This design was run with modified .lib files in place of the original ASAP7 PDK's. Gate delays, capacitances and power were changed (see the excerpt below), so these are not the results of the original ASAP7. The PDK's .lef, .gds and wire RC files are unchanged.

File: src/rtl/btle_bit_serializer_pkg.sv
// Shared definitions for the BLE bit serializer: FSM encoding and whitening LFSR constants.
// Latency: n/a (types, constants and pure functions only).
// Backpressure: n/a.
package btle_bit_serializer_pkg;

  typedef enum logic {
    ST_IDLE  = 1'b0,
    ST_SHIFT = 1'b1
  } state_e;

  localparam int LFSR_W = 7;

  // x^7 + x^4 + 1: the bit leaving position 6 re-enters at position 0
  // and is folded into position 4.
  localparam logic [LFSR_W-1:0] LFSR_TAP       = 7'b001_0000;
  localparam logic              LFSR_POS0_INIT = 1'b1;

  // Position 0 is forced to 1; positions 1..6 take the channel index MSB first.
  function automatic logic [LFSR_W-1:0] lfsr_seed(input logic [5:0] ch);
    return {ch[0], ch[1], ch[2], ch[3], ch[4], ch[5], LFSR_POS0_INIT};
  endfunction

  function automatic logic [LFSR_W-1:0] lfsr_step(input logic [LFSR_W-1:0] s);
    return {s[LFSR_W-2:0], s[LFSR_W-1]} ^ (s[LFSR_W-1] ? LFSR_TAP : '0);
  endfunction

endpackage

File: src/rtl/btle_bit_serializer_if.sv
// Byte-in / bit-out bundle between a packet source and the BLE bit serializer.
// Latency: n/a (wires only).
// Backpressure: byte_in_valid/byte_in_ready handshake; the bit side has no backpressure.
// master: packet source (drives bytes and channel, observes status).
// slave : serializer (consumes bytes, drives serial bits and status).
interface btle_bit_serializer_if;
  import btle_bit_serializer_pkg::*;

  logic [5:0] channel_number;
  logic [7:0] byte_in;
  logic       byte_in_valid;
  logic       byte_in_last;
  logic       byte_in_ready;
  logic       phy_bit;
  logic       bit_valid;
  logic       bit_valid_last;
  logic       busy;
  logic       underrun;

  modport master (
    output channel_number, byte_in, byte_in_valid, byte_in_last,
    input  byte_in_ready, phy_bit, bit_valid, bit_valid_last, busy, underrun
  );

  modport slave (
    input  channel_number, byte_in, byte_in_valid, byte_in_last,
    output byte_in_ready, phy_bit, bit_valid, bit_valid_last, busy, underrun
  );
endinterface

File: src/rtl/btle_bit_serializer_lfsr.sv
// BLE data whitening sequence generator (7-bit LFSR, x^7+x^4+1).
// Latency: out_bit is combinational and already reflects this cycle's load/advance.
// Backpressure: none; the state only moves on load or advance.
// Ports: clk, rst (async active-low), load (seed from channel_number),
//        channel_number, advance (step once), out_bit (whitening bit).
module btle_whitening_lfsr
  import btle_bit_serializer_pkg::*;
(
  input  logic       clk,
  input  logic       rst,
  input  logic       load,
  input  logic [5:0] channel_number,
  input  logic       advance,
  output logic       out_bit
);

  logic [LFSR_W-1:0] lfsr_q;
  logic [LFSR_W-1:0] lfsr_d;

  always_comb begin
    lfsr_d = lfsr_q;
    if (load) begin
      lfsr_d = lfsr_seed(channel_number);
    end else if (advance) begin
      lfsr_d = lfsr_step(lfsr_q);
    end
  end

  always_ff @(posedge clk or negedge rst) begin
    if (!rst) begin
      lfsr_q <= '0;
    end else begin
      lfsr_q <= lfsr_d;
    end
  end

  // The serializer registers phy_bit on the same edge the LFSR moves, so it
  // needs the post-update output bit.
  assign out_bit = lfsr_d[LFSR_W-1];

endmodule

File: src/rtl/btle_bit_serializer.sv
// BLE packet byte stream to paced serial bit stream (LSB first), optional whitening (BTLE_WHITENING_EN).
// Latency: first bit_valid one cycle after the byte transfer; one bit every SAMPLE_PER_SYMBOL cycles.
// Backpressure: byte_in_ready high in IDLE and only in the last cycle of bit 7 of a non-last byte.
// Ports: clk, rst (async active-low), ser_if (slave side of btle_bit_serializer_if):
//        byte_in/_valid/_last/_ready, channel_number, phy_bit, bit_valid, bit_valid_last, busy, underrun.
module btle_bit_serializer
  import btle_bit_serializer_pkg::*;
#(
  parameter int SAMPLE_PER_SYMBOL = 8
) (
  input  logic                  clk,
  input  logic                  rst,
  btle_bit_serializer_if.slave  ser_if
);

  localparam int              CW      = (SAMPLE_PER_SYMBOL > 2) ? $clog2(SAMPLE_PER_SYMBOL) : 1;
  localparam logic [CW-1:0]   CNT_MAX = CW'(SAMPLE_PER_SYMBOL - 1);

  state_e        state_q, state_d;
  logic [CW-1:0] cnt_q, cnt_d;
  logic [2:0]    bit_q, bit_d;
  logic [7:0]    byte_q, byte_d;
  logic          last_q, last_d;
  logic          ready_q, ready_d;
  logic          bv_q, bv_d;
  logic          bvl_q, bvl_d;
  logic          phy_q, phy_d;

  logic          xfer;
  logic          load_pkt;
  logic          lfsr_adv;
  logic          wh_bit;

  // ready_q is 0 in reset and for the first cycle after release, so no byte
  // can slip in before the block is running.
  assign xfer     = ser_if.byte_in_valid && ready_q;
  assign load_pkt = (state_q == ST_IDLE) && xfer;

  always_comb begin
    state_d = state_q;
    cnt_d   = cnt_q;
    bit_d   = bit_q;
    byte_d  = byte_q;
    last_d  = last_q;
    bv_d    = 1'b0;
    case (state_q)
      ST_IDLE: begin
        if (xfer) begin
          state_d = ST_SHIFT;
          cnt_d   = '0;
          bit_d   = 3'd0;
          byte_d  = ser_if.byte_in;
          last_d  = ser_if.byte_in_last;
          bv_d    = 1'b1;
        end
      end
      ST_SHIFT: begin
        if (cnt_q != CNT_MAX) begin
          cnt_d = cnt_q + CW'(1);
        end else begin
          cnt_d = '0;
          if (bit_q != 3'd7) begin
            bit_d = bit_q + 3'd1;
            bv_d  = 1'b1;
          end else if (last_q) begin
            state_d = ST_IDLE;
          end else if (ser_if.byte_in_valid) begin
            // ready_q is high here, so this is a transfer: chain the next byte gaplessly.
            bit_d  = 3'd0;
            byte_d = ser_if.byte_in;
            last_d = ser_if.byte_in_last;
            bv_d   = 1'b1;
          end else begin
            state_d = ST_IDLE;  // starved: underrun
          end
        end
      end
      default: state_d = ST_IDLE;
    endcase
  end

  // Whitening continues across bytes of one packet and is reseeded only at packet start.
  assign lfsr_adv = bv_d && (state_q == ST_SHIFT);

`ifdef BTLE_WHITENING_EN
  btle_whitening_lfsr u_lfsr (
    .clk            (clk),
    .rst            (rst),
    .load           (load_pkt),
    .channel_number (ser_if.channel_number),
    .advance        (lfsr_adv),
    .out_bit        (wh_bit)
  );
`else
  assign wh_bit = 1'b0;
`endif

  assign phy_d   = bv_d ? (byte_d[bit_d] ^ wh_bit) : phy_q;
  assign bvl_d   = bv_d && (bit_d == 3'd7) && last_d;
  assign ready_d = (state_d == ST_IDLE) ||
                   ((cnt_d == CNT_MAX) && (bit_d == 3'd7) && !last_d);

  always_ff @(posedge clk or negedge rst) begin
    if (!rst) begin
      state_q <= ST_IDLE;
      cnt_q   <= '0;
      bit_q   <= 3'd0;
      byte_q  <= 8'd0;
      last_q  <= 1'b0;
      ready_q <= 1'b0;
      bv_q    <= 1'b0;
      bvl_q   <= 1'b0;
      phy_q   <= 1'b0;
    end else begin
      state_q <= state_d;
      cnt_q   <= cnt_d;
      bit_q   <= bit_d;
      byte_q  <= byte_d;
      last_q  <= last_d;
      ready_q <= ready_d;
      bv_q    <= bv_d;
      bvl_q   <= bvl_d;
      phy_q   <= phy_d;
    end
  end

  assign ser_if.byte_in_ready  = ready_q;
  assign ser_if.bit_valid      = bv_q;
  assign ser_if.bit_valid_last = bvl_q;
  assign ser_if.phy_bit        = phy_q;
  assign ser_if.busy           = (state_q == ST_SHIFT);
  // Combinational so the pulse lands in the starved cycle itself; it lasts one
  // cycle because the FSM leaves SHIFT on the following edge.
  assign ser_if.underrun       = (state_q == ST_SHIFT) && ready_q && !ser_if.byte_in_valid;

endmodule

File: src/flat_wrapper.sv
// flat-port wrapper written by rule: the top's interface ports become plain ports
module btle_bit_serializer_flat import btle_bit_serializer_pkg::*;
#(
  parameter int SAMPLE_PER_SYMBOL = 8
)
  (clk, rst, ser_if_channel_number, ser_if_byte_in, ser_if_byte_in_valid, ser_if_byte_in_last, ser_if_byte_in_ready, ser_if_phy_bit, ser_if_bit_valid, ser_if_bit_valid_last, ser_if_busy, ser_if_underrun);
  btle_bit_serializer_if ser_if_i ();
  input  logic clk;
  input  logic rst;
  input wire logic [$bits(ser_if_i.channel_number)-1:0] ser_if_channel_number;
  input wire logic [$bits(ser_if_i.byte_in)-1:0] ser_if_byte_in;
  input wire logic [$bits(ser_if_i.byte_in_valid)-1:0] ser_if_byte_in_valid;
  input wire logic [$bits(ser_if_i.byte_in_last)-1:0] ser_if_byte_in_last;
  output wire logic [$bits(ser_if_i.byte_in_ready)-1:0] ser_if_byte_in_ready;
  output wire logic [$bits(ser_if_i.phy_bit)-1:0] ser_if_phy_bit;
  output wire logic [$bits(ser_if_i.bit_valid)-1:0] ser_if_bit_valid;
  output wire logic [$bits(ser_if_i.bit_valid_last)-1:0] ser_if_bit_valid_last;
  output wire logic [$bits(ser_if_i.busy)-1:0] ser_if_busy;
  output wire logic [$bits(ser_if_i.underrun)-1:0] ser_if_underrun;
  assign ser_if_i.channel_number = ser_if_channel_number;
  assign ser_if_i.byte_in = ser_if_byte_in;
  assign ser_if_i.byte_in_valid = ser_if_byte_in_valid;
  assign ser_if_i.byte_in_last = ser_if_byte_in_last;
  assign ser_if_byte_in_ready = ser_if_i.byte_in_ready;
  assign ser_if_phy_bit = ser_if_i.phy_bit;
  assign ser_if_bit_valid = ser_if_i.bit_valid;
  assign ser_if_bit_valid_last = ser_if_i.bit_valid_last;
  assign ser_if_busy = ser_if_i.busy;
  assign ser_if_underrun = ser_if_i.underrun;
  btle_bit_serializer #(.SAMPLE_PER_SYMBOL(SAMPLE_PER_SYMBOL)) u_core (.clk(clk), .rst(rst), .ser_if(ser_if_i));
endmodule
File: config.mk
export PLATFORM = asap7
export DESIGN_NAME = btle_bit_serializer_flat
export DESIGN_NICKNAME = d
export VERILOG_FILES = /design/src/rtl/btle_bit_serializer_pkg.sv /design/src/rtl/btle_bit_serializer_if.sv /design/src/rtl/btle_bit_serializer_lfsr.sv /design/src/rtl/btle_bit_serializer.sv /design/src/flat_wrapper.sv
export SDC_FILE = /design/constraint.sdc
export NUM_CORES = 1
export LEC_CHECK = 0
export ABC_AREA = 1
export BC_NLDM_LIB_FILES = /design/modified/asap7sc7p5t_AO_RVT_FF_nldm_211120.lib /design/modified/asap7sc7p5t_INVBUF_RVT_FF_nldm_220122.lib /design/modified/asap7sc7p5t_OA_RVT_FF_nldm_211120.lib /design/modified/asap7sc7p5t_SIMPLE_RVT_FF_nldm_211120.lib /design/modified/asap7sc7p5t_SEQ_RVT_FF_nldm_220123.lib
export BUFFER_PORTS_ARGS = -buffer_cell BUFx2_ASAP7_75t_R
export CAP_MARGIN = 15
export CORE_MARGIN = 2
export CORE_UTILIZATION = 61
export CORNER = BC
export DETAILED_ROUTE_END_ITERATION = 10
export PLACE_DENSITY_LB_ADDON = 0.3
export SYNTH_ARGS = -nofsm -noshare
export SYNTH_HDL_FRONTEND = slang
export SYNTH_HIERARCHICAL = 1
export SYNTH_MINIMUM_KEEP_SIZE = 0
export SYNTH_SLANG_ARGS = --single-unit
File: constraint.sdc
# times in ps, capacitances in fF
create_clock -name clk -period 480 [get_ports clk]
set_input_delay 48 -clock clk [delete_from_list [all_inputs] [get_ports clk]]
set_output_delay 48 -clock clk [all_outputs]
set_load 2 [all_outputs]
File: asap7_excerpts/config.mk
# Some lines of asap7/config.mk
# The design's config.mk overrides what is set with ?=.
export DONT_USE_CELLS          = *x1p*_ASAP7* *xp*_ASAP7*
export DONT_USE_CELLS          += SDF* ICG*
export PLACE_DENSITY ?= 0.60
export MIN_ROUTING_LAYER       ?= M2
export MIN_CLK_ROUTING_LAYER   ?= M4
export MAX_ROUTING_LAYER       ?= M7
File: asap7_excerpts/tech.lef
# Some lines of asap7/lef/asap7_tech_1x_201209.lef
LAYER M1
  TYPE ROUTING ;
  DIRECTION VERTICAL ;
  PITCH 0.036 ;
  WIDTH 0.018 ;
END M1
LAYER M2
  TYPE ROUTING ;
  DIRECTION HORIZONTAL ;
  WIDTH 0.018 ;
  PITCH 0.045 0.036 ;
END M2
LAYER M3
  TYPE ROUTING ;
  DIRECTION VERTICAL ;
  PITCH 0.036 ;
  WIDTH 0.018 ;
END M3
LAYER M4
  TYPE ROUTING ;
  DIRECTION HORIZONTAL ;
  PITCH 0.048 ;
  WIDTH 0.024 ;
END M4
LAYER M5
  TYPE ROUTING ;
  DIRECTION VERTICAL ;
  PITCH 0.048 ;
  WIDTH 0.024 ;
END M5
LAYER M6
  TYPE ROUTING ;
  DIRECTION HORIZONTAL ;
  PITCH 0.064 ;
  WIDTH 0.032 ;
END M6
LAYER M7
  TYPE ROUTING ;
  DIRECTION VERTICAL ;
  PITCH 0.064 ;
  WIDTH 0.032 ;
  TYPE ROUTING ;
  DIRECTION VERTICAL ;
END M7
# Some lines of asap7/lef/asap7sc7p5t_28_R_1x_220121a.lef
SITE asap7sc7p5t
  CLASS CORE ;
  SIZE 0.054 BY 0.270 ;
END asap7sc7p5t
File: asap7_excerpts/setRC.tcl
# Some lines of asap7/setRC.tcl
# Resistance in kohm and capacitance in fF, per um of wire. Final timing uses extracted values instead.
set_layer_rc -layer M2 -resistance 4.62311E-02 -capacitance 1.84542E-01
set_layer_rc -layer M3 -resistance 3.63251E-02 -capacitance 1.53955E-01
set_layer_rc -layer M4 -resistance 2.03083E-02 -capacitance 1.89434E-01
set_layer_rc -layer M5 -resistance 1.93005E-02 -capacitance 1.71593E-01
set_layer_rc -layer M6 -resistance 1.18619E-02 -capacitance 1.76146E-01
set_layer_rc -layer M7 -resistance 1.25311E-02 -capacitance 1.47030E-01
set_wire_rc -signal -resistance 3.23151E-02 -capacitance 1.73323E-01
set_wire_rc -clock -resistance 5.13971E-02 -capacitance 1.44549E-01
File: asap7_excerpts/modified/cells.lib
/* modified .lib (not the original values) */
/* An excerpt, not the whole library; the values are the modified ones that the flow read. It holds,
   for a selection of cell families, the type with the most total area after synthesis (run 1). It
   also covers part of the worst setup path after layout (run 1). Delay tables are given for some
   arcs of that path, cut to the rows and columns near its slews and loads. The other tables are
   samples, cut to their first index points. Units and nominal conditions, the same in each file,
   are given once. Other cells, attributes and tables are omitted. */
/* /design/modified/asap7sc7p5t_AO_RVT_FF_nldm_211120.lib (modified) */
library (asap7sc7p5t_AO_RVT_FF_nldm_211120) {
  delay_model : table_lookup;
  capacitive_load_unit (1,ff);
  leakage_power_unit : "1pW";
  time_unit : "1ps";
  voltage_unit : "1V";
  input_threshold_pct_fall : 50;
  input_threshold_pct_rise : 50;
  nom_voltage : 0.77;
  output_threshold_pct_fall : 50;
  output_threshold_pct_rise : 50;
  slew_lower_threshold_pct_fall : 10;
  slew_lower_threshold_pct_rise : 10;
  slew_upper_threshold_pct_fall : 90;
  slew_upper_threshold_pct_rise : 90;
  lu_table_template (delay_template_7x7_x1) {
    variable_1 : input_net_transition;
    variable_2 : total_output_net_capacitance;
  }
  cell (AOI21x1_ASAP7_75t_R) {
    area : 0.11664;
    leakage_power () {
      value : 135.732;
    }
    pin (Y) {
      direction : output;
      function : "(!A1 * !B) + (!A2 * !B)";
      max_capacitance : 23.04;
      timing () {
        related_pin : "A1";
        timing_sense : negative_unate;
        timing_type : combinational;
        cell_rise (delay_template_7x7_x1) {
          index_1 ("5, 10");
          index_2 ("0.36, 0.72, 1.44");
          values ( \
            "4.41642, 5.18323, 6.64427", \
            "5.11218, 5.96464, 7.45099" \
          );
        }
      }
    }
    pin (A1) {
      direction : input;
      capacitance : 1.153;
    }
    pin (A2) {
      direction : input;
      capacitance : 1.01349;
    }
    pin (B) {
      direction : input;
      capacitance : 1.15471;
    }
  }
}
/* /design/modified/asap7sc7p5t_INVBUF_RVT_FF_nldm_220122.lib (modified) */
library (asap7sc7p5t_INVBUF_RVT_FF_nldm_211120) {
  lu_table_template (delay_template_7x7_x1) {
    variable_1 : input_net_transition;
    variable_2 : total_output_net_capacitance;
  }
  cell (BUFx2_ASAP7_75t_R) {
    area : 0.0729;
    pin (Y) {
      direction : output;
      function : "A";
      max_capacitance : 92.16;
      timing () {
        related_pin : "A";
        timing_sense : positive_unate;
        timing_type : combinational;
        cell_rise (delay_template_7x7_x1) {
          index_1 ("5, 10, 20");
          index_2 ("1.44, 2.88");
          values ( \
            "12.9613, 15.2973", \
            "14.5188, 16.8487", \
            "17.2788, 19.5942" \
          );
        }
      }
    }
    pin (A) {
      direction : input;
      capacitance : 0.663598;
    }
  }
  cell (BUFx6f_ASAP7_75t_R) {
    area : 0.1458;
    leakage_power () {
      value : 422.707;
    }
    pin (Y) {
      direction : output;
      function : "A";
      max_capacitance : 184.32;
    }
    pin (A) {
      direction : input;
      capacitance : 1.53313;
    }
  }
  cell (INVx1_ASAP7_75t_R) {
    area : 0.04374;
    leakage_power () {
      value : 33.9208;
    }
    pin (Y) {
      direction : output;
      function : "!A";
      max_capacitance : 46.08;
      timing () {
        related_pin : "A";
        timing_sense : negative_unate;
        timing_type : combinational;
        cell_rise (delay_template_7x7_x1) {
          index_1 ("5, 10");
          index_2 ("0.72, 1.44");
          values ( \
            "4.22141, 5.82654", \
            "5.42272, 7.19338" \
          );
        }
      }
    }
    pin (A) {
      direction : input;
      capacitance : 0.786273;
    }
  }
}
/* /design/modified/asap7sc7p5t_OA_RVT_FF_nldm_211120.lib (modified) */
library (asap7sc7p5t_OA_RVT_FF_nldm_211120) {
  lu_table_template (delay_template_7x7_x1) {
    variable_1 : input_net_transition;
    variable_2 : total_output_net_capacitance;
  }
  power_lut_template (power_template_7x7_x1) {
    variable_1 : input_transition_time;
    variable_2 : total_output_net_capacitance;
  }
  cell (OAI21x1_ASAP7_75t_R) {
    area : 0.11664;
    leakage_power () {
      value : 95.2376;
    }
    pin (Y) {
      direction : output;
      function : "(!A1 * !A2) + (!B)";
      max_capacitance : 46.08;
      timing () {
        related_pin : "A1";
        timing_sense : negative_unate;
        timing_type : combinational;
        cell_rise (delay_template_7x7_x1) {
          index_1 ("5, 10, 20");
          index_2 ("0.72, 1.44, 2.88");
          values ( \
            "5.03191, 6.29643, 8.74302", \
            "6.02548, 7.27016, 9.72424", \
            "7.68365, 9.22317, 11.852" \
          );
        }
      }
      internal_power () {
        related_pin : "B";
        when : "(!A1 * A2)";
        rise_power (power_template_7x7_x1) {
          index_1 ("5, 10");
          index_2 ("0.72, 1.44");
          values ( \
            "0.488681, 0.49813", \
            "0.47736, 0.483062" \
          );
        }
      }
    }
    pin (A1) {
      direction : input;
      capacitance : 1.17725;
    }
    pin (A2) {
      direction : input;
      capacitance : 1.02497;
    }
    pin (B) {
      direction : input;
      capacitance : 1.30995;
    }
  }
}
/* /design/modified/asap7sc7p5t_SIMPLE_RVT_FF_nldm_211120.lib (modified) */
library (asap7sc7p5t_SIMPLE_RVT_FF_nldm_250407) {
  lu_table_template (delay_template_7x7) {
    variable_1 : input_net_transition;
    variable_2 : total_output_net_capacitance;
  }
  power_lut_template (power_template_7x7) {
    variable_1 : input_transition_time;
    variable_2 : total_output_net_capacitance;
  }
  cell (AND3x1_ASAP7_75t_R) {
    area : 0.08748;
    cell_leakage_power : 78.6684;
    leakage_power () {
      value : 78.6684;
    }
    pin (Y) {
      direction : output;
      function : "(A * B * C)";
      max_capacitance : 46.08;
      timing () {
        related_pin : "A";
        timing_sense : positive_unate;
        timing_type : combinational;
        cell_rise (delay_template_7x7) {
          index_1 ("5, 10, 20");
          index_2 ("0.72, 1.44");
          values ( \
            "16.5154, 19.1996", \
            "17.8321, 20.5013", \
            "20.442, 23.1253" \
          );
        }
      }
    }
    pin (A) {
      direction : input;
      capacitance : 0.640256;
    }
    pin (B) {
      direction : input;
      capacitance : 0.600198;
    }
    pin (C) {
      direction : input;
      capacitance : 0.632509;
    }
  }
  cell (NAND2x1_ASAP7_75t_R) {
    area : 0.08748;
    cell_leakage_power : 73.0228;
    leakage_power () {
      value : 73.0228;
    }
    pin (Y) {
      direction : output;
      function : "(!A) + (!B)";
      max_capacitance : 46.08;
      timing () {
        related_pin : "A";
        timing_sense : negative_unate;
        timing_type : combinational;
        cell_rise (delay_template_7x7) {
          index_1 ("5, 10, 20");
          index_2 ("0.72, 1.44, 2.88");
          values ( \
            "5.04071, 6.34218, 8.87204", \
            "6.10609, 7.41533, 9.96242", \
            "7.9913, 9.54908, 12.1966" \
          );
        }
      }
      internal_power () {
        related_pin : "B";
        rise_power (power_template_7x7) {
          index_1 ("5, 10");
          index_2 ("0.72, 1.44, 2.88");
          values ( \
            "0.383308, 0.41908, 0.45181", \
            "0.3496, 0.380635, 0.416734" \
          );
        }
      }
    }
    pin (A) {
      direction : input;
      capacitance : 1.30557;
    }
    pin (B) {
      direction : input;
      capacitance : 1.30747;
    }
  }
  cell (NOR2x1_ASAP7_75t_R) {
    area : 0.08748;
    cell_leakage_power : 46.7904;
    leakage_power () {
      value : 46.7904;
    }
    pin (Y) {
      direction : output;
      function : "(!A * !B)";
      max_capacitance : 46.08;
      timing () {
        related_pin : "A";
        timing_sense : negative_unate;
        timing_type : combinational;
        cell_rise (delay_template_7x7) {
          index_1 ("5, 10, 20");
          index_2 ("0.72, 1.44, 2.88");
          values ( \
            "7.68816, 9.82867, 14.0152", \
            "9.06912, 11.278, 15.4855", \
            "10.8482, 13.4818, 18.157" \
          );
        }
      }
    }
    pin (A) {
      direction : input;
      capacitance : 1.5579;
    }
    pin (B) {
      direction : input;
      capacitance : 1.57899;
    }
  }
  cell (OR2x2_ASAP7_75t_R) {
    area : 0.08748;
    cell_leakage_power : 107.867;
    leakage_power () {
      value : 107.867;
    }
    pin (Y) {
      direction : output;
      function : "(A) + (B)";
      max_capacitance : 92.16;
    }
    pin (A) {
      direction : input;
      capacitance : 0.775061;
    }
    pin (B) {
      direction : input;
      capacitance : 0.772257;
    }
  }
  cell (OR3x1_ASAP7_75t_R) {
    area : 0.08748;
    pin (Y) {
      direction : output;
      function : "(A) + (B) + (C)";
      max_capacitance : 46.08;
      timing () {
        related_pin : "B";
        timing_sense : positive_unate;
        timing_type : combinational;
        cell_fall (delay_template_7x7) {
          index_1 ("40, 80");
          index_2 ("0.72, 1.44");
          values ( \
            "23.3888, 25.7646", \
            "28.3023, 30.7944" \
          );
        }
      }
    }
    pin (A) {
      direction : input;
      capacitance : 0.882488;
    }
    pin (B) {
      direction : input;
      capacitance : 0.827802;
    }
    pin (C) {
      direction : input;
      capacitance : 0.872462;
    }
  }
  cell (TIEHIx1_ASAP7_75t_R) {
    area : 0.04374;
    cell_leakage_power : 1.19349;
    leakage_power () {
      value : 1.19349;
    }
    pin (H) {
      direction : output;
      function : "1";
    }
  }
  cell (XOR2x2_ASAP7_75t_R) {
    area : 0.16038;
    cell_leakage_power : 211.345;
    leakage_power () {
      value : 211.345;
    }
    pin (Y) {
      direction : output;
      function : "(A * !B) + (!A * B)";
      max_capacitance : 92.16;
      timing () {
        related_pin : "A";
        timing_sense : non_unate;
        timing_type : combinational;
        cell_rise (delay_template_7x7) {
          index_1 ("5, 10");
          index_2 ("1.44, 2.88");
          values ( \
            "14.0825, 15.6586", \
            "14.9771, 16.5557" \
          );
        }
      }
    }
    pin (A) {
      direction : input;
      capacitance : 1.27466;
    }
    pin (B) {
      direction : input;
      capacitance : 1.38463;
    }
  }
}
/* /design/modified/asap7sc7p5t_SEQ_RVT_FF_nldm_220123.lib (modified) */
library (asap7sc7p5t_SEQ_RVT_FF_nldm_220123) {
  lu_table_template (delay_template_7x7) {
    variable_1 : input_net_transition;
    variable_2 : total_output_net_capacitance;
  }
  power_lut_template (passive_power_template_7x1) {
    variable_1 : input_transition_time;
  }
  cell (DFFASRHQNx1_ASAP7_75t_R) {
    area : 0.37908;
    leakage_power () {
      value : 226.898;
    }
    pin (QN) {
      direction : output;
      function : "IQN";
      max_capacitance : 46.08;
      timing () {
        related_pin : "CLK";
        timing_sense : non_unate;
        timing_type : rising_edge;
        cell_fall (delay_template_7x7) {
          index_1 ("20, 40");
          index_2 ("11.52, 23.04");
          values ( \
            "72.4494, 98.7677", \
            "76.3965, 102.747" \
          );
        }
      }
    }
    pin (CLK) {
      direction : input;
      capacitance : 0.709444;
      internal_power () {
        when : "(!D * !RESETN * !SETN * !QN)";
        rise_power (passive_power_template_7x1) {
          index_1 ("5, 10, 20");
          values ( \
            "0.551925, 0.543939, 0.536204" \
          );
        }
      }
    }
    pin (D) {
      direction : input;
      capacitance : 0.879035;
    }
    pin (RESETN) {
      direction : input;
      capacitance : 1.1321;
    }
    pin (SETN) {
      direction : input;
      capacitance : 1.64189;
    }
    ff (IQN,IQNN) {
      clear : "!SETN";
      clocked_on : "CLK";
      next_state : "!D";
      preset : "!RESETN";
    }
  }
}
# results with the modified .lib
* Use of the excerpt's cells after synthesis (run 1)
Instances and area:
- DFFASRHQNx1 | count 20, area of all instances 7.582 um^2
- OAI21x1 | count 17, area of all instances 1.983 um^2
- NAND2x1 | count 21, area of all instances 1.837 um^2
- AOI21x1 | count 9, area of all instances 1.050 um^2
- INVx1 | count 20, area of all instances 0.875 um^2
- BUFx6f | count 2, area of all instances 0.292 um^2
- OR2x2 | count 3, area of all instances 0.262 um^2
- AND3x1 | count 2, area of all instances 0.175 um^2
- OR3x1 | count 2, area of all instances 0.175 um^2
- XOR2x2 | count 1, area of all instances 0.160 um^2
- NOR2x1 | count 1, area of all instances 0.087 um^2
- TIEHIx1 | count 1, area of all instances 0.044 um^2
- types not in the excerpt (11) | count 36, area of all instances 4.389 um^2
- total | count 135, area of all instances 18.910 um^2

* Cell delays on the worst setup path of the routed design (run 1)
With extracted wires. A load is pins plus wire; the timer also models wire resistance, so a delay can differ from the table's value at that load.
Start of the path: kind register -> output, clock arrival at the launching flip-flop 36.3 ps
Arcs:
- DFFASRHQNx1 | pins CLK->QN, edge in and out rise->fall, input wire delay 0.0 ps, slew at the input 29.8 ps, output load 12.39 fF, arc delay 75.2 ps, output arrival 111.5 ps
- OR3x1 | pins B->Y, edge in and out fall->fall, input wire delay 1.4 ps, slew at the input 71.6 ps, output load 0.93 fF, arc delay 28.0 ps, output arrival 140.8 ps
- INVx1 | pins A->Y, edge in and out fall->rise, input wire delay 0.1 ps, slew at the input 9.8 ps, output load 0.75 fF, arc delay 5.4 ps, output arrival 146.3 ps
- BUFx2 | pins A->Y, edge in and out rise->rise, input wire delay 0.1 ps, slew at the input 6.2 ps, output load 2.21 fF, arc delay 14.5 ps, output arrival 160.8 ps
End of the path: data arrival time 161.1 ps, data required time 432.0 ps, slack 270.9 ps

# results with the modified .lib
==> metrics.md, run 1 <==
| Metric | Value |
|---|---|
| Finished Layout Cells | around 210 |
| Gr usage total | 0.0454 |
| Critical R2R Capture | u_core/ser_if.phy_bit |
| Most frequent cells in the layout | 21 x NAND2x1, 20 x BUFx2, 20 x INVx1, 20 x DFFASRHQNx1, 20 x TIEHIx1 |
| WP data required | 432 ps |
| Hold path depth | 3 |
| Die Width | between 9 and 10 um |
| Vias/cell | 5.77 |
| Post-CTS setup buffer count | 0 |
| M2 Wirelength | 106 um |
| Sequential share of the synthesized area | 0.401 |
| TritonCTS clock tree | done |
| Site Rows | 20 |
| WL final | 317 um |
| Ant diodes | 0 |
| I/O pin cnt | 24 |
| Clk pin slew, worst setup/hold paths | 30 ps |
| TritonCTS Sinks | 20 |
| Global-route wire length before repair | ~550 um |
| Die height | 9.57 um |
| Maxcap violations | 0 |
| M3 Track Usage GR | 0.0978 |
| Placed cells | 209 |
| Area Growth Syn to Fin | 16.7% |
| Final TNS setup | 0 ps |
| Reg2reg start | u_core/ser_if.busy |
| Flop-to-flop setup slack | 294 ps |
| Synth Area per Inst | 0.140 um^2 |
| Synth async-reset ratio | 1.00 |
| Root Buffer | BUFx2 |
| PortBufs | 17 |
| Clock buffer depth | 2 |
| Std-Cell Core Area | 29.7 um^2 |
| Share of layout cells above drive strength 1 | 0.262 |
| Worst r2r path cells | 8 |
| Min Tclk post-route | 209 ps |
| HP Start | ser_if_byte_in[2] |
| GR Overflow Total | 0 |
| M2 GRT Util | 0.0921 |
| Clock Skews | about 3.1 ps |
| CP Data Arrival Time | 161 ps |
| Synth Warn # | 33 |
| Cells after synthesis | approximately 140 |
| FF+latch count, synth | 20 |
| CP max stage cell | DFFASRHQNx1 |
| Commonest non-fill, non-tap cell in the layout | NAND2x1 |
| CP peak stage delay | 75 ps |
| Max Slew Vio Count | 0 |
| DRC viols | 0 |
| Vias | 1,223 |
| Pwr dens | 5240 nW/um^2 |
| Hold Violations, Final | 0 |
| Sequential cell area | 7.58 um^2 |
| Worst-path fanout max | 9 |
| Initial Util | 0.636 |
| Cell Chain, Critical Path | OR3x1 -> INVx1 -> BUFx2 |
| TritonCTS buffer count | 3 |
| Final setup fails | 0 |
| Critical path class | register to output port |
| Top FF cell, synth | DFFASRHQNx1 |
| Dpl hpwl | ~270 um |
| Startpoint types | register |
| Worst skew pair latency | 37 ps |
| Global Route M4 Usage | 0.0127 |
| M4 routed WL | around 20 um |
| Worst slew pin tran | approximately 90 ps |
| Vias in the first global route | 1,221 |
| Distinct cells, synth | 23 |
| Outcome | finished clean |
| Die Area | 91.5 um^2 |
| Routed len/inst | between 1 and 1.5 um |
| Fmax | 4780 MHz |
| Placer Congestion | about 0.49 |
| Iter 0 DRT Violations | 47 |
| Pleak | 0.0149 uW |
| H-tree level count | 1 |
| Worst hold-check path type | input pin to register |
| Worst vdd ir | around 2700 uV |
| Worst Setup End Kind | output port |
| Mapped cell area | ~19 um^2 |
| Antenna-violating nets left | 0 |
| RSZ-0062 raised after global routing | false |
| Rel. slew slack | 0.718 |
| Busiest grt layer | M3 |
| Hold Path End | u_core/byte_q[2] |
| Fillcell total | about 160 |
| Multi-input logic area | approximately 9.4 um^2 |
| Resized cells post-CTS | 0 |
| Wire length on M3 | 174 um |
| Largest net degree at the start of global routing | 21 |
| Fin nets | ~190 |
| Fin crit share | 0.436 |
| Hold_buf cts | 0 |
| First drt pass iteration count | 2 |
-- power by group --
| group | total (uW) | internal, uW | switching (uW) | leakage, uW |
|---|---|---|---|---|
| logic | 8.51 | 2.73 | 5.77 | 0.0120 |
| clock network | 36.4 | 13.2 | 23.2 | 0.000211 |
| registers | 70.6 | 70.6 | 0 | 0.00272 |
| total | 116 | 86.6 | 29.0 | 0.0149 |
-- metal layers --
metal	up-vias	part of all wire
M6	0	0
M1	478	-
M5	0	0.047
M4	14	0.063
M7	-	0
M3	53	0.55
M2	678	0.33
-- Yosys cell counts, types with 2 or more instances --
cell         number  share of area
INVx1            20          0.046
DFFASRHQNx1      20           0.40
OR3x1             2         0.0093
BUFx6f            2          0.015
NAND3x1           3          0.025
NAND2x2           3          0.023
AOI21x1           9          0.056
OR2x2             3          0.014
AO21x1            9          0.042
AOI211x1          3          0.028
INVx2             7          0.022
AND3x1            2         0.0093
INVx4             4          0.019
NAND3x2           3          0.046
OAI21x1          17           0.10
NAND2x1          21          0.097
-- registers in the layout (all words and copies together), names as in the netlist --
signal                        cells
u_core/ser_if.busy                1
u_core/ser_if.phy_bit             1
u_core/cnt_q                      3
u_core/byte_q                     8
u_core/bit_q                      3
u_core/ser_if.bit_valid           1
u_core/last_q                     1
u_core/ser_if.byte_in_ready       1
u_core/ser_if.bit_valid_last      1
-- kinds of logic after synthesis --
| logic type | after synthesis | synth area share |
|---|---|---|
| AND/OR/NAND/NOR | 40 | 0.239 |
| other | 1 | 0.00231 |
| XOR/XNOR | 1 | 0.00848 |
| flip-flops | 20 | 0.401 |
| buffers and inverters | 33 | 0.102 |
| AO/OA/AOI/OAI | 40 | 0.247 |
-- worst max-delay path by stage --
stage,from,slack [ps],to
2_1_floorplan,u_core/bit_q[0],323,u_core/ser_if.phy_bit
3_3_place_gp,u_core/ser_if.busy,302,u_core/ser_if.phy_bit
3_5_place_dp,u_core/ser_if.busy,301,u_core/ser_if.phy_bit
4_1_cts,u_core/ser_if.busy,270,ser_if_underrun
5_1_grt,u_core/ser_if.busy,266,ser_if_underrun
6_report,u_core/ser_if.busy,271,ser_if_underrun
-- critical path, delay by kind of cell, from the launching register on --
| family | cells | cell delay, ps |
|---|---|---|
| buffers and inverters | 2 | 20 |
| and+or+nand+nor | 1 | 28 |
| DFF | 1 | 75 |
-- stage by stage --
| step | util | power, uW | area [um^2] | setup slack, ps | hold WS, ps |
|---|---|---|---|---|---|
| 2_1_floorplan | - | 77.2 | 19.7 | 323 | 31.1 |
| 3_3_place_gp | 0.735 | 81.3 | 21.9 | 302 | 32.1 |
| 3_5_place_dp | 0.735 | 81.4 | 21.9 | 301 | 33.0 |
| 4_1_cts | 0.742 | 116 | 22.1 | 270 | 17.6 |
| 5_1_grt | 0.742 | 118 | 22.1 | 266 | 17.0 |
| 6_report | 0.742 | 116 | 22.1 | 271 | 18.0 |
-- final cells by class --
type	instances	area share
clock buffer	3	0.00991
timing repair buffer	17	0.0561
inverter	31	0.0740
tie	20	0.0396
multi-input combinational	81	0.424
tap	40	0.0528
sequential	20	0.343
(Power assumes the default switching activity.)
==> run 2, diff against run 1 <==
--- a/config.mk
+++ b/config.mk
@@ -10,7 +10,7 @@
 export BUFFER_PORTS_ARGS = -buffer_cell BUFx2_ASAP7_75t_R
 export CAP_MARGIN = 15
 export CORE_MARGIN = 2
-export CORE_UTILIZATION = 61
+export CORE_UTILIZATION = 51
 export CORNER = BC
 export DETAILED_ROUTE_END_ITERATION = 10
 export PLACE_DENSITY_LB_ADDON = 0.3
==> constraint.sdc (replaced) <==
# times in ps, capacitances in fF
create_clock -name clk -period 184 [get_ports clk]
set_input_delay 18.4 -clock clk [delete_from_list [all_inputs] [get_ports clk]]
set_output_delay 18.4 -clock clk [all_outputs]
set_load 2 [all_outputs]
# results with the modified .lib
==> metrics.md, run 2 (synthesis results as in run 1) <==
| Metric | Value |
|---|---|
| Outcome | finished clean |
| Die Area | 102 um^2 (+11%) |
| Placed cells | 212 (+1.4%) |
| WP data required | 210 ps (-222 ps) |
| Finished Layout Cells | 227 (+7.1%) |
| Critical path class | register to register |
| Placer Congestion | 0.496 (+1.7%) |
| Vias/cell | 5.46 (-5.3%) |
| Iter 0 DRT Violations | 21 (-55%) |
| Site Rows | 21 (+5.0%) |
| CP Buf/Inv Count | 3 (+1) |
| Most used cell, CP | OAI21x1 |
| Share of layout cells above drive strength 1 | 0.314 (+0.0519) |
| Rel. slew slack | 0.725 (+0.00764) |
| DRC viols | 0 (unchanged) |
| First drt pass iteration count | 2 (unchanged) |
| Ant diodes | 0 (unchanged) |
| Die height | 10.1 um (+5.5%) |
| Vias in the first global route | 1,198 (-1.9%) |
| Max reg flops | 8 (unchanged) |
| Sequential cell area | 7.58 um^2 (unchanged) |
| Routed len/inst | 1.39 um (-6.9%) |
| Clk pin slew, worst setup/hold paths | 31 ps (+2 ps) |
| Largest regs | u_core/byte_q (8), u_core/bit_q (3), u_core/cnt_q (3) |
| Most flop-heavy register | u_core/byte_q |
| CP Data Arrival Time | 197 ps (+36 ps) |
| Max Slew Vio Count | 0 (unchanged) |
| Fin area | 23.1 um^2 (+4.6%) |
| Worst slew pin tran | 87.9 ps (-2.45 ps) |
| Final TNS setup | 0 ps (unchanged) |
| Cell Chain, Critical Path | INVx4 -> NAND3x2 -> AOI21x1 -> AO21x1 -> OAI21x1 -> INVx2 -> OAI21x1 -> INVx1 -> AOI21x1 -> OAI21x1 |
| Fillcell total | 176 (+8.0%) |
| CP peak stage delay | 60 ps (-15 ps) |
| Pwr dens | 13,500 nW/um^2 (+160%) |
| Resized cells post-CTS | 0 (unchanged) |
| Final setup fails | 0 (unchanged) |
| TritonCTS clock tree | done |
| Area Growth Syn to Fin | 22.1% |
| Placed cell area | 22.0 um^2 (+0.67%) |
| Utilization after layout | 0.680 (-0.0626) |
| CP max stage cell | DFFASRHQNx1 |
| Overall power | 312 uW (+170%) |
| Std-Cell Core Area | 34.0 um^2 (+14%) |
| Gr usage total | 0.0412 (-0.00420) |
| Fin nets | 205 (+6.8%) |
| Worst hold-check path type | input pin to register |
| RSZ-0062 raised after global routing | false |
| H-tree level count | 1 (unchanged) |
| TritonCTS buffer count | 3 (unchanged) |
| Initial Util | 0.556 (-0.0794) |
| Die Width | 10.1 um (+5.5%) |
| Worst skew pair latency | 38 ps (about the same) |
| Min Tclk post-route | 171 ps |
| Fmax | 5840 MHz |
| Worst Setup End Kind | register |
| Startpoint types | register |
| Commonest non-fill, non-tap cell in the layout | BUFx2 |
| Multi-input logic area | 9.36 um^2 (unchanged) |
| Worst-path fanout max | 4 (-5) |
| Hold_buf cts | 12 (+12) |
| I/O pin cnt | 24 (unchanged) |
| GR Overflow Total | 0 (unchanged) |
| Vias | 1,240 (+1.4%) |
| Clock Skews | 3.55 ps (+0.421 ps) |
| Dpl hpwl | 262 um (-2.1%) |
| Post-CTS setup buffer count | 0 (unchanged) |
| TritonCTS Sinks | 20 (unchanged) |
| Maxcap violations | 0 (unchanged) |
| Hold Violations, Final | 0 (unchanged) |
| Clock buffer depth | 2 (unchanged) |
| Worst vdd ir | 4680 uV (+71%) |
| Pleak | 0.0160 uW (+6.8%) |
| Root Buffer | BUFx2 |
| Fin crit share | 0.931 |
| WL final | 316 um (-0.32%) |
| Antenna-violating nets left | 0 (unchanged) |
| Largest net degree at the start of global routing | 21 (unchanged) |
| Global-route wire length before repair | 551 um (+0.36%) |
| Top delay family on crit path | flip-flops |
| Most frequent cells in the layout | 32 x BUFx2, 21 x NAND2x1, 20 x INVx1, 20 x DFFASRHQNx1, 20 x TIEHIx1 |
| PortBufs | 17 (unchanged) |
[run 2: changes by cell type in the layout (fill, tap and decap cells not counted)]
cell   previous run  this run
BUFx2            20        32
BUFx3             0         1
[run 2: where the power goes]
part	switching, uW	internal (uW)	leakage [uW]
Clock	62.9	34.4	0.000211
Sequential	0	184	0.00272
Combinational	16.3	13.6	0.0130
Total	79.2	232	0.0160
[run 2: area by class of cell]
cell class / instances / area share
multi-input cells: 81 / 0.405
flip-flops and latches: 20 / 0.328
tie cells: 20 / 0.0379
inverters: 31 / 0.0707
clock buffers: 3 / 0.00947
repair buffers: 30 / 0.0953
well taps: 42 / 0.0530
[run 2: path summary, 6_finish.rpt]
check                                             end  cells after the start               from  slack, ps
worst max register to register  u_core/ser_if.phy_bit                     10    u_core/bit_q[0]         13
min in group asynchronous             u_core/cnt_q[0]                      2                rst          3
worst min register to register       u_core/byte_q[6]                      1   u_core/byte_q[6]         34
worst max-delay path            u_core/ser_if.phy_bit                     10    u_core/bit_q[0]         13
max in group asynchronous            u_core/byte_q[5]                      2                rst        160
worst min-delay path                 u_core/byte_q[5]                      4  ser_if_byte_in[5]          2
[run 2: worst register-to-register path: cells and delay by family (launching register included)]
kind	cells	stage delay (ps)
flip-flops	1	60
AO/OA/AOI/OAI	6	60
buffers and inverters	3	30
AND/OR/NAND/NOR	1	9
[run 2: through the flow]
step           hold slack (ps)  setup slack, ps
3_3_place_gp              30.2             20.1
6_report                  1.59             12.7
4_1_cts                  0.876             14.3
5_1_grt                  0.399             8.64
2_1_floorplan             2.34             27.1
3_5_place_dp              30.7             19.6
[run 2: layer usage]
layer,global-route usage,part of all wire,wire length (um)
M2,0.0897,0.39,124
M3,0.0846,0.50,158
M4,0.0137,0.066,21
M5,0.0124,0.035,11
M6,0,0,0
M7,0,0,0
==> run 3, diff against run 2 <==
--- a/config.mk
+++ b/config.mk
@@ -5,17 +5,15 @@
 export SDC_FILE = /design/constraint.sdc
 export NUM_CORES = 1
 export LEC_CHECK = 0
-export ABC_AREA = 1
+export ABC_AREA = 0
 export BC_NLDM_LIB_FILES = /design/modified/asap7sc7p5t_AO_RVT_FF_nldm_211120.lib /design/modified/asap7sc7p5t_INVBUF_RVT_FF_nldm_220122.lib /design/modified/asap7sc7p5t_OA_RVT_FF_nldm_211120.lib /design/modified/asap7sc7p5t_SIMPLE_RVT_FF_nldm_211120.lib /design/modified/asap7sc7p5t_SEQ_RVT_FF_nldm_220123.lib
 export BUFFER_PORTS_ARGS = -buffer_cell BUFx2_ASAP7_75t_R
 export CAP_MARGIN = 15
 export CORE_MARGIN = 2
-export CORE_UTILIZATION = 51
+export CORE_UTILIZATION = 50
 export CORNER = BC
 export DETAILED_ROUTE_END_ITERATION = 10
 export PLACE_DENSITY_LB_ADDON = 0.3
 export SYNTH_ARGS = -nofsm -noshare
 export SYNTH_HDL_FRONTEND = slang
-export SYNTH_HIERARCHICAL = 1
-export SYNTH_MINIMUM_KEEP_SIZE = 0
 export SYNTH_SLANG_ARGS = --single-unit
# results with the modified .lib
==> metrics.md, run 3 <==
| Metric | Value |
|---|---|
| Largest net degree at the start of global routing | 21 (unchanged) |
| Vias in the first global route | 1,339 (+12%) |
| Rel. slew slack | 0.728 (+0.00271) |
| RSZ-0062 raised after global routing | true |
| TritonCTS Sinks | 20 (unchanged) |
| Commonest cells post-synth | 20 x DFFASRHQNx1, 20 x INVx1, 14 x AND3x1, 14 x AO21x1, 8 x NAND2x1 |
| Worst hold-check path type | input pin to async pin |
| Fillcell total | 168 (-4.5%) |
| Fin crit share | 1.14 (+0.208) |
| CP Data Arrival Time | 248 ps (+51 ps) |
| Setup WS pre-CTS | -27.3 ps (-46.9 ps) |
| Commonest non-fill, non-tap cell in the layout | BUFx3 |
| Cell Int Power | 1000 uW (+330%) |
| Yosys top cell by area | DFFASRHQNx1 |
| Worst-path fanout max | 6 (+2) |
| CP Capture Point | u_core.ser_if.phy_bit |
| Max Slew Vio Count | 0 (unchanged) |
| First drt pass iteration count | 4 (+2) |
| Fin nets | 221 (+7.8%) |
| Startpoint types | register |
| Maxcap violations | 0 (unchanged) |
| Outcome | complete, but fails checks |
| Placer Congestion | 0.507 (+2.2%) |
| Initial Util | 0.519 (-0.0375) |
| PortBufs | 17 (unchanged) |
| Crit path from | u_core.cnt_q[2] |
| Die height | 9.83 um (-2.6%) |
| Std-Cell Core Area | 32.8 um^2 (-3.6%) |
| NetSw | 420 uW (+430%) |
| Clk network pwr share | 0.072 (-0.240) |
| WP data required | 222 ps (+13 ps) |
| Ant diodes | 0 (unchanged) |
| Distinct cells, synth | 33 (+43%) |
| Clock Skews | 3.41 ps (-0.138 ps) |
| Combinational fraction of design power | 0.579 (+0.483) |
| Global-route wire length before repair | 579 um (+5.1%) |
| Antenna-violating nets left | 0 (unchanged) |
| Worst Setup End Kind | register |
| Reg2reg start | u_core.cnt_q[2] |
| Dpl hpwl | 279 um (+6.6%) |
| H-tree level count | 1 (unchanged) |
| Final setup fails | 7 (+7) |
| Cells after synthesis | 126 (-6.7%) |
| Overall power | 1420 uW (+360%) |
| Pwr dens | 59,500 nW/um^2 (+340%) |
| I/O pin cnt | 24 (unchanged) |
| Worst slew pin tran | 87.0 ps (-0.866 ps) |
| Net Sw Frac | 0.296 (+0.0412) |
| Die Width | 9.83 um (-2.6%) |
| Top FF cell, synth | DFFASRHQNx1 |
| Hold_ws | -0.242 ps (-1.83 ps) |
| Synth Area per Inst | 0.135 um^2 (-3.7%) |
| Most flop-heavy register | u_core.byte_q |
| Fmax | 4770 MHz (-18%) |
| Min Tclk post-route | 210 ps (+38.3 ps) |
| Pleak | 0.0180 uW (+13%) |
| Largest regs | u_core.byte_q (8), u_core.bit_q (3), u_core.cnt_q (3) |
| Worst skew pair latency | 38 ps (about the same) |
| Clock buffer depth | 2 (unchanged) |
| Part of the power in registers | 0.348 (-0.244) |
| Die Area | 96.6 um^2 (-5.1%) |
| GR Overflow Total | 0 (unchanged) |
| TritonCTS clock tree | done |
| Flop-to-flop setup slack | -26 ps (-38 ps) |
| Routed len/inst | 1.47 um (+5.4%) |
| Clk pin slew, worst setup/hold paths | 34 ps (+3 ps) |
| Failing checks | negative hold slack, negative setup slack |
| Share of layout cells above drive strength 1 | 0.436 (+0.122) |
| Post-route setup slack | -25.6 ps (-38.3 ps) |
| Hold Violations, Final | 3 (+3) |
| Synth area leaders | DFFASRHQNx1 45%, AND3x1 7.2%, AO21x1 7.2%, INVx1 5.1%, NAND2x1 4.1% |
| Critical path class | register to register |
| Utilization after layout | 0.729 (+0.0490) |
| Most frequent cells in the layout | 33 x BUFx3, 30 x BUFx2, 20 x INVx1, 20 x DFFASRHQNx1, 20 x TIEHIx1 |
| Sequential share of the synthesized area | 0.446 (+0.0450) |
| Max reg flops | 8 (unchanged) |
| Iter 0 DRT Violations | 36 (+71%) |
| DRC viols | 0 (unchanged) |
| Vias | 1,406 (+13%) |
| WL final | 358 um (+13%) |
| Worst vdd ir | 29,400 uV (+530%) |
| Mapped cell area | 17.0 um^2 (-10%) |
| Area Growth Syn to Fin | 40.4% |
| TritonCTS buffer count | 3 (unchanged) |
| Critical R2R Capture | u_core.ser_if.phy_bit |
| Site Rows | 21 (unchanged) |
| Gr usage total | 0.0441 (+0.00288) |
| Synth async-reset ratio | 1.00 (unchanged) |
| Root Buffer | BUFx2 |
| Worst r2r path cells | 7 (-3) |
| Synth Warn # | 1 (-97%) |
| Vias/cell | 5.76 (+5.5%) |
| FF+latch count, synth | 20 (unchanged) |
| Yosys top cell area share | 0.446 (+0.0450) |
==> run 3: worst min-delay path by stage <==
stage | startpoint | to | slack, ps
3_5_place_dp | ser_if_byte_in[6] | u_core.byte_q[6] | 33
4_1_cts | ser_if_byte_in[7] | u_core.byte_q[7] | 0.4
3_3_place_gp | ser_if_byte_in[6] | u_core.byte_q[6] | 33
2_1_floorplan | rst | u_core.bit_q[0] | 2
5_1_grt | rst | u_core.byte_q[4] | -0.05
6_report | rst | u_core.byte_q[4] | -0.2
==> run 3: area by class of cell <==
class | count | area [um^2] | area share
clock inverters | 1 | 0.0583 | 0.00244
flip-flops and latches | 20 | 7.58 | 0.318
repair buffers | 63 | 5.29 | 0.222
inverters | 20 | 0.875 | 0.0367
well taps | 42 | 1.22 | 0.0513
multi-input cells | 75 | 7.74 | 0.324
clock buffers | 3 | 0.219 | 0.00916
tie cells | 20 | 0.875 | 0.0367
==> run 3: worst max-delay path, cell delays in order (launching register included) <==
cell and delay, ps:
DFFASRHQNx1 51, OR4x2 33, OR5x2 40, AND3x1 17, AO21x2 15, AND2x4 14
OR4x1 21, OA211x2 17
==> run 3: repair_timing <==
item / in CTS / in global routing
gates resized for setup: 3 / 2
setup buffers: 3 / 4
pin swaps: 12 / 10
gates cloned: 0 / 0
endpoints found under the setup margin: 6 / 8
hold buffers: 8 / 2
endpoints found under the hold margin: 26 / 2
==> run 3: layer usage <==
layer / GRT usage / routed length [um]
M7: 0 / 0
M6: 0 / 0
M5: 0.0222 / 24
M4: 0.0120 / 28
M3: 0.0872 / 180
M2: 0.0943 / 124
==> run 3: logic make-up (layout without fill, tap and decap cells) <==
kind of cell	count (synthesis)	count (layout)	synth area share
AND/OR/NAND/NOR	44	44	0.249
AO/OA/AOI/OAI	30	30	0.190
buffers and inverters	30	87	0.104
flip-flops	20	20	0.446
other	1	20	0.00257
XOR/XNOR	1	1	0.00943
==> run 3: stage by stage <==
step / cell area [um^2] / cells / setup TNS [ps]
6_report: 23.9 / 244 / -87.2
4_1_cts: 23.6 / 241 / -84.4
2_1_floorplan: 17.9 / 145 / -79.5
3_3_place_gp: 22.3 / 226 / -59.6
5_1_grt: 23.9 / 244 / -114
3_5_place_dp: 22.3 / 226 / -79.0
==> run 3: power groups by stage <==
stage / logic [uW] / clock network [uW] / registers, uW
finish: 823 / 103 / 495
global route: 847 / 108 / 499
CTS: 798 / 104 / 495
detailed placement: 757 / 0 / 503
global placement: 750 / 0 / 502
floorplan: 511 / 0 / 506
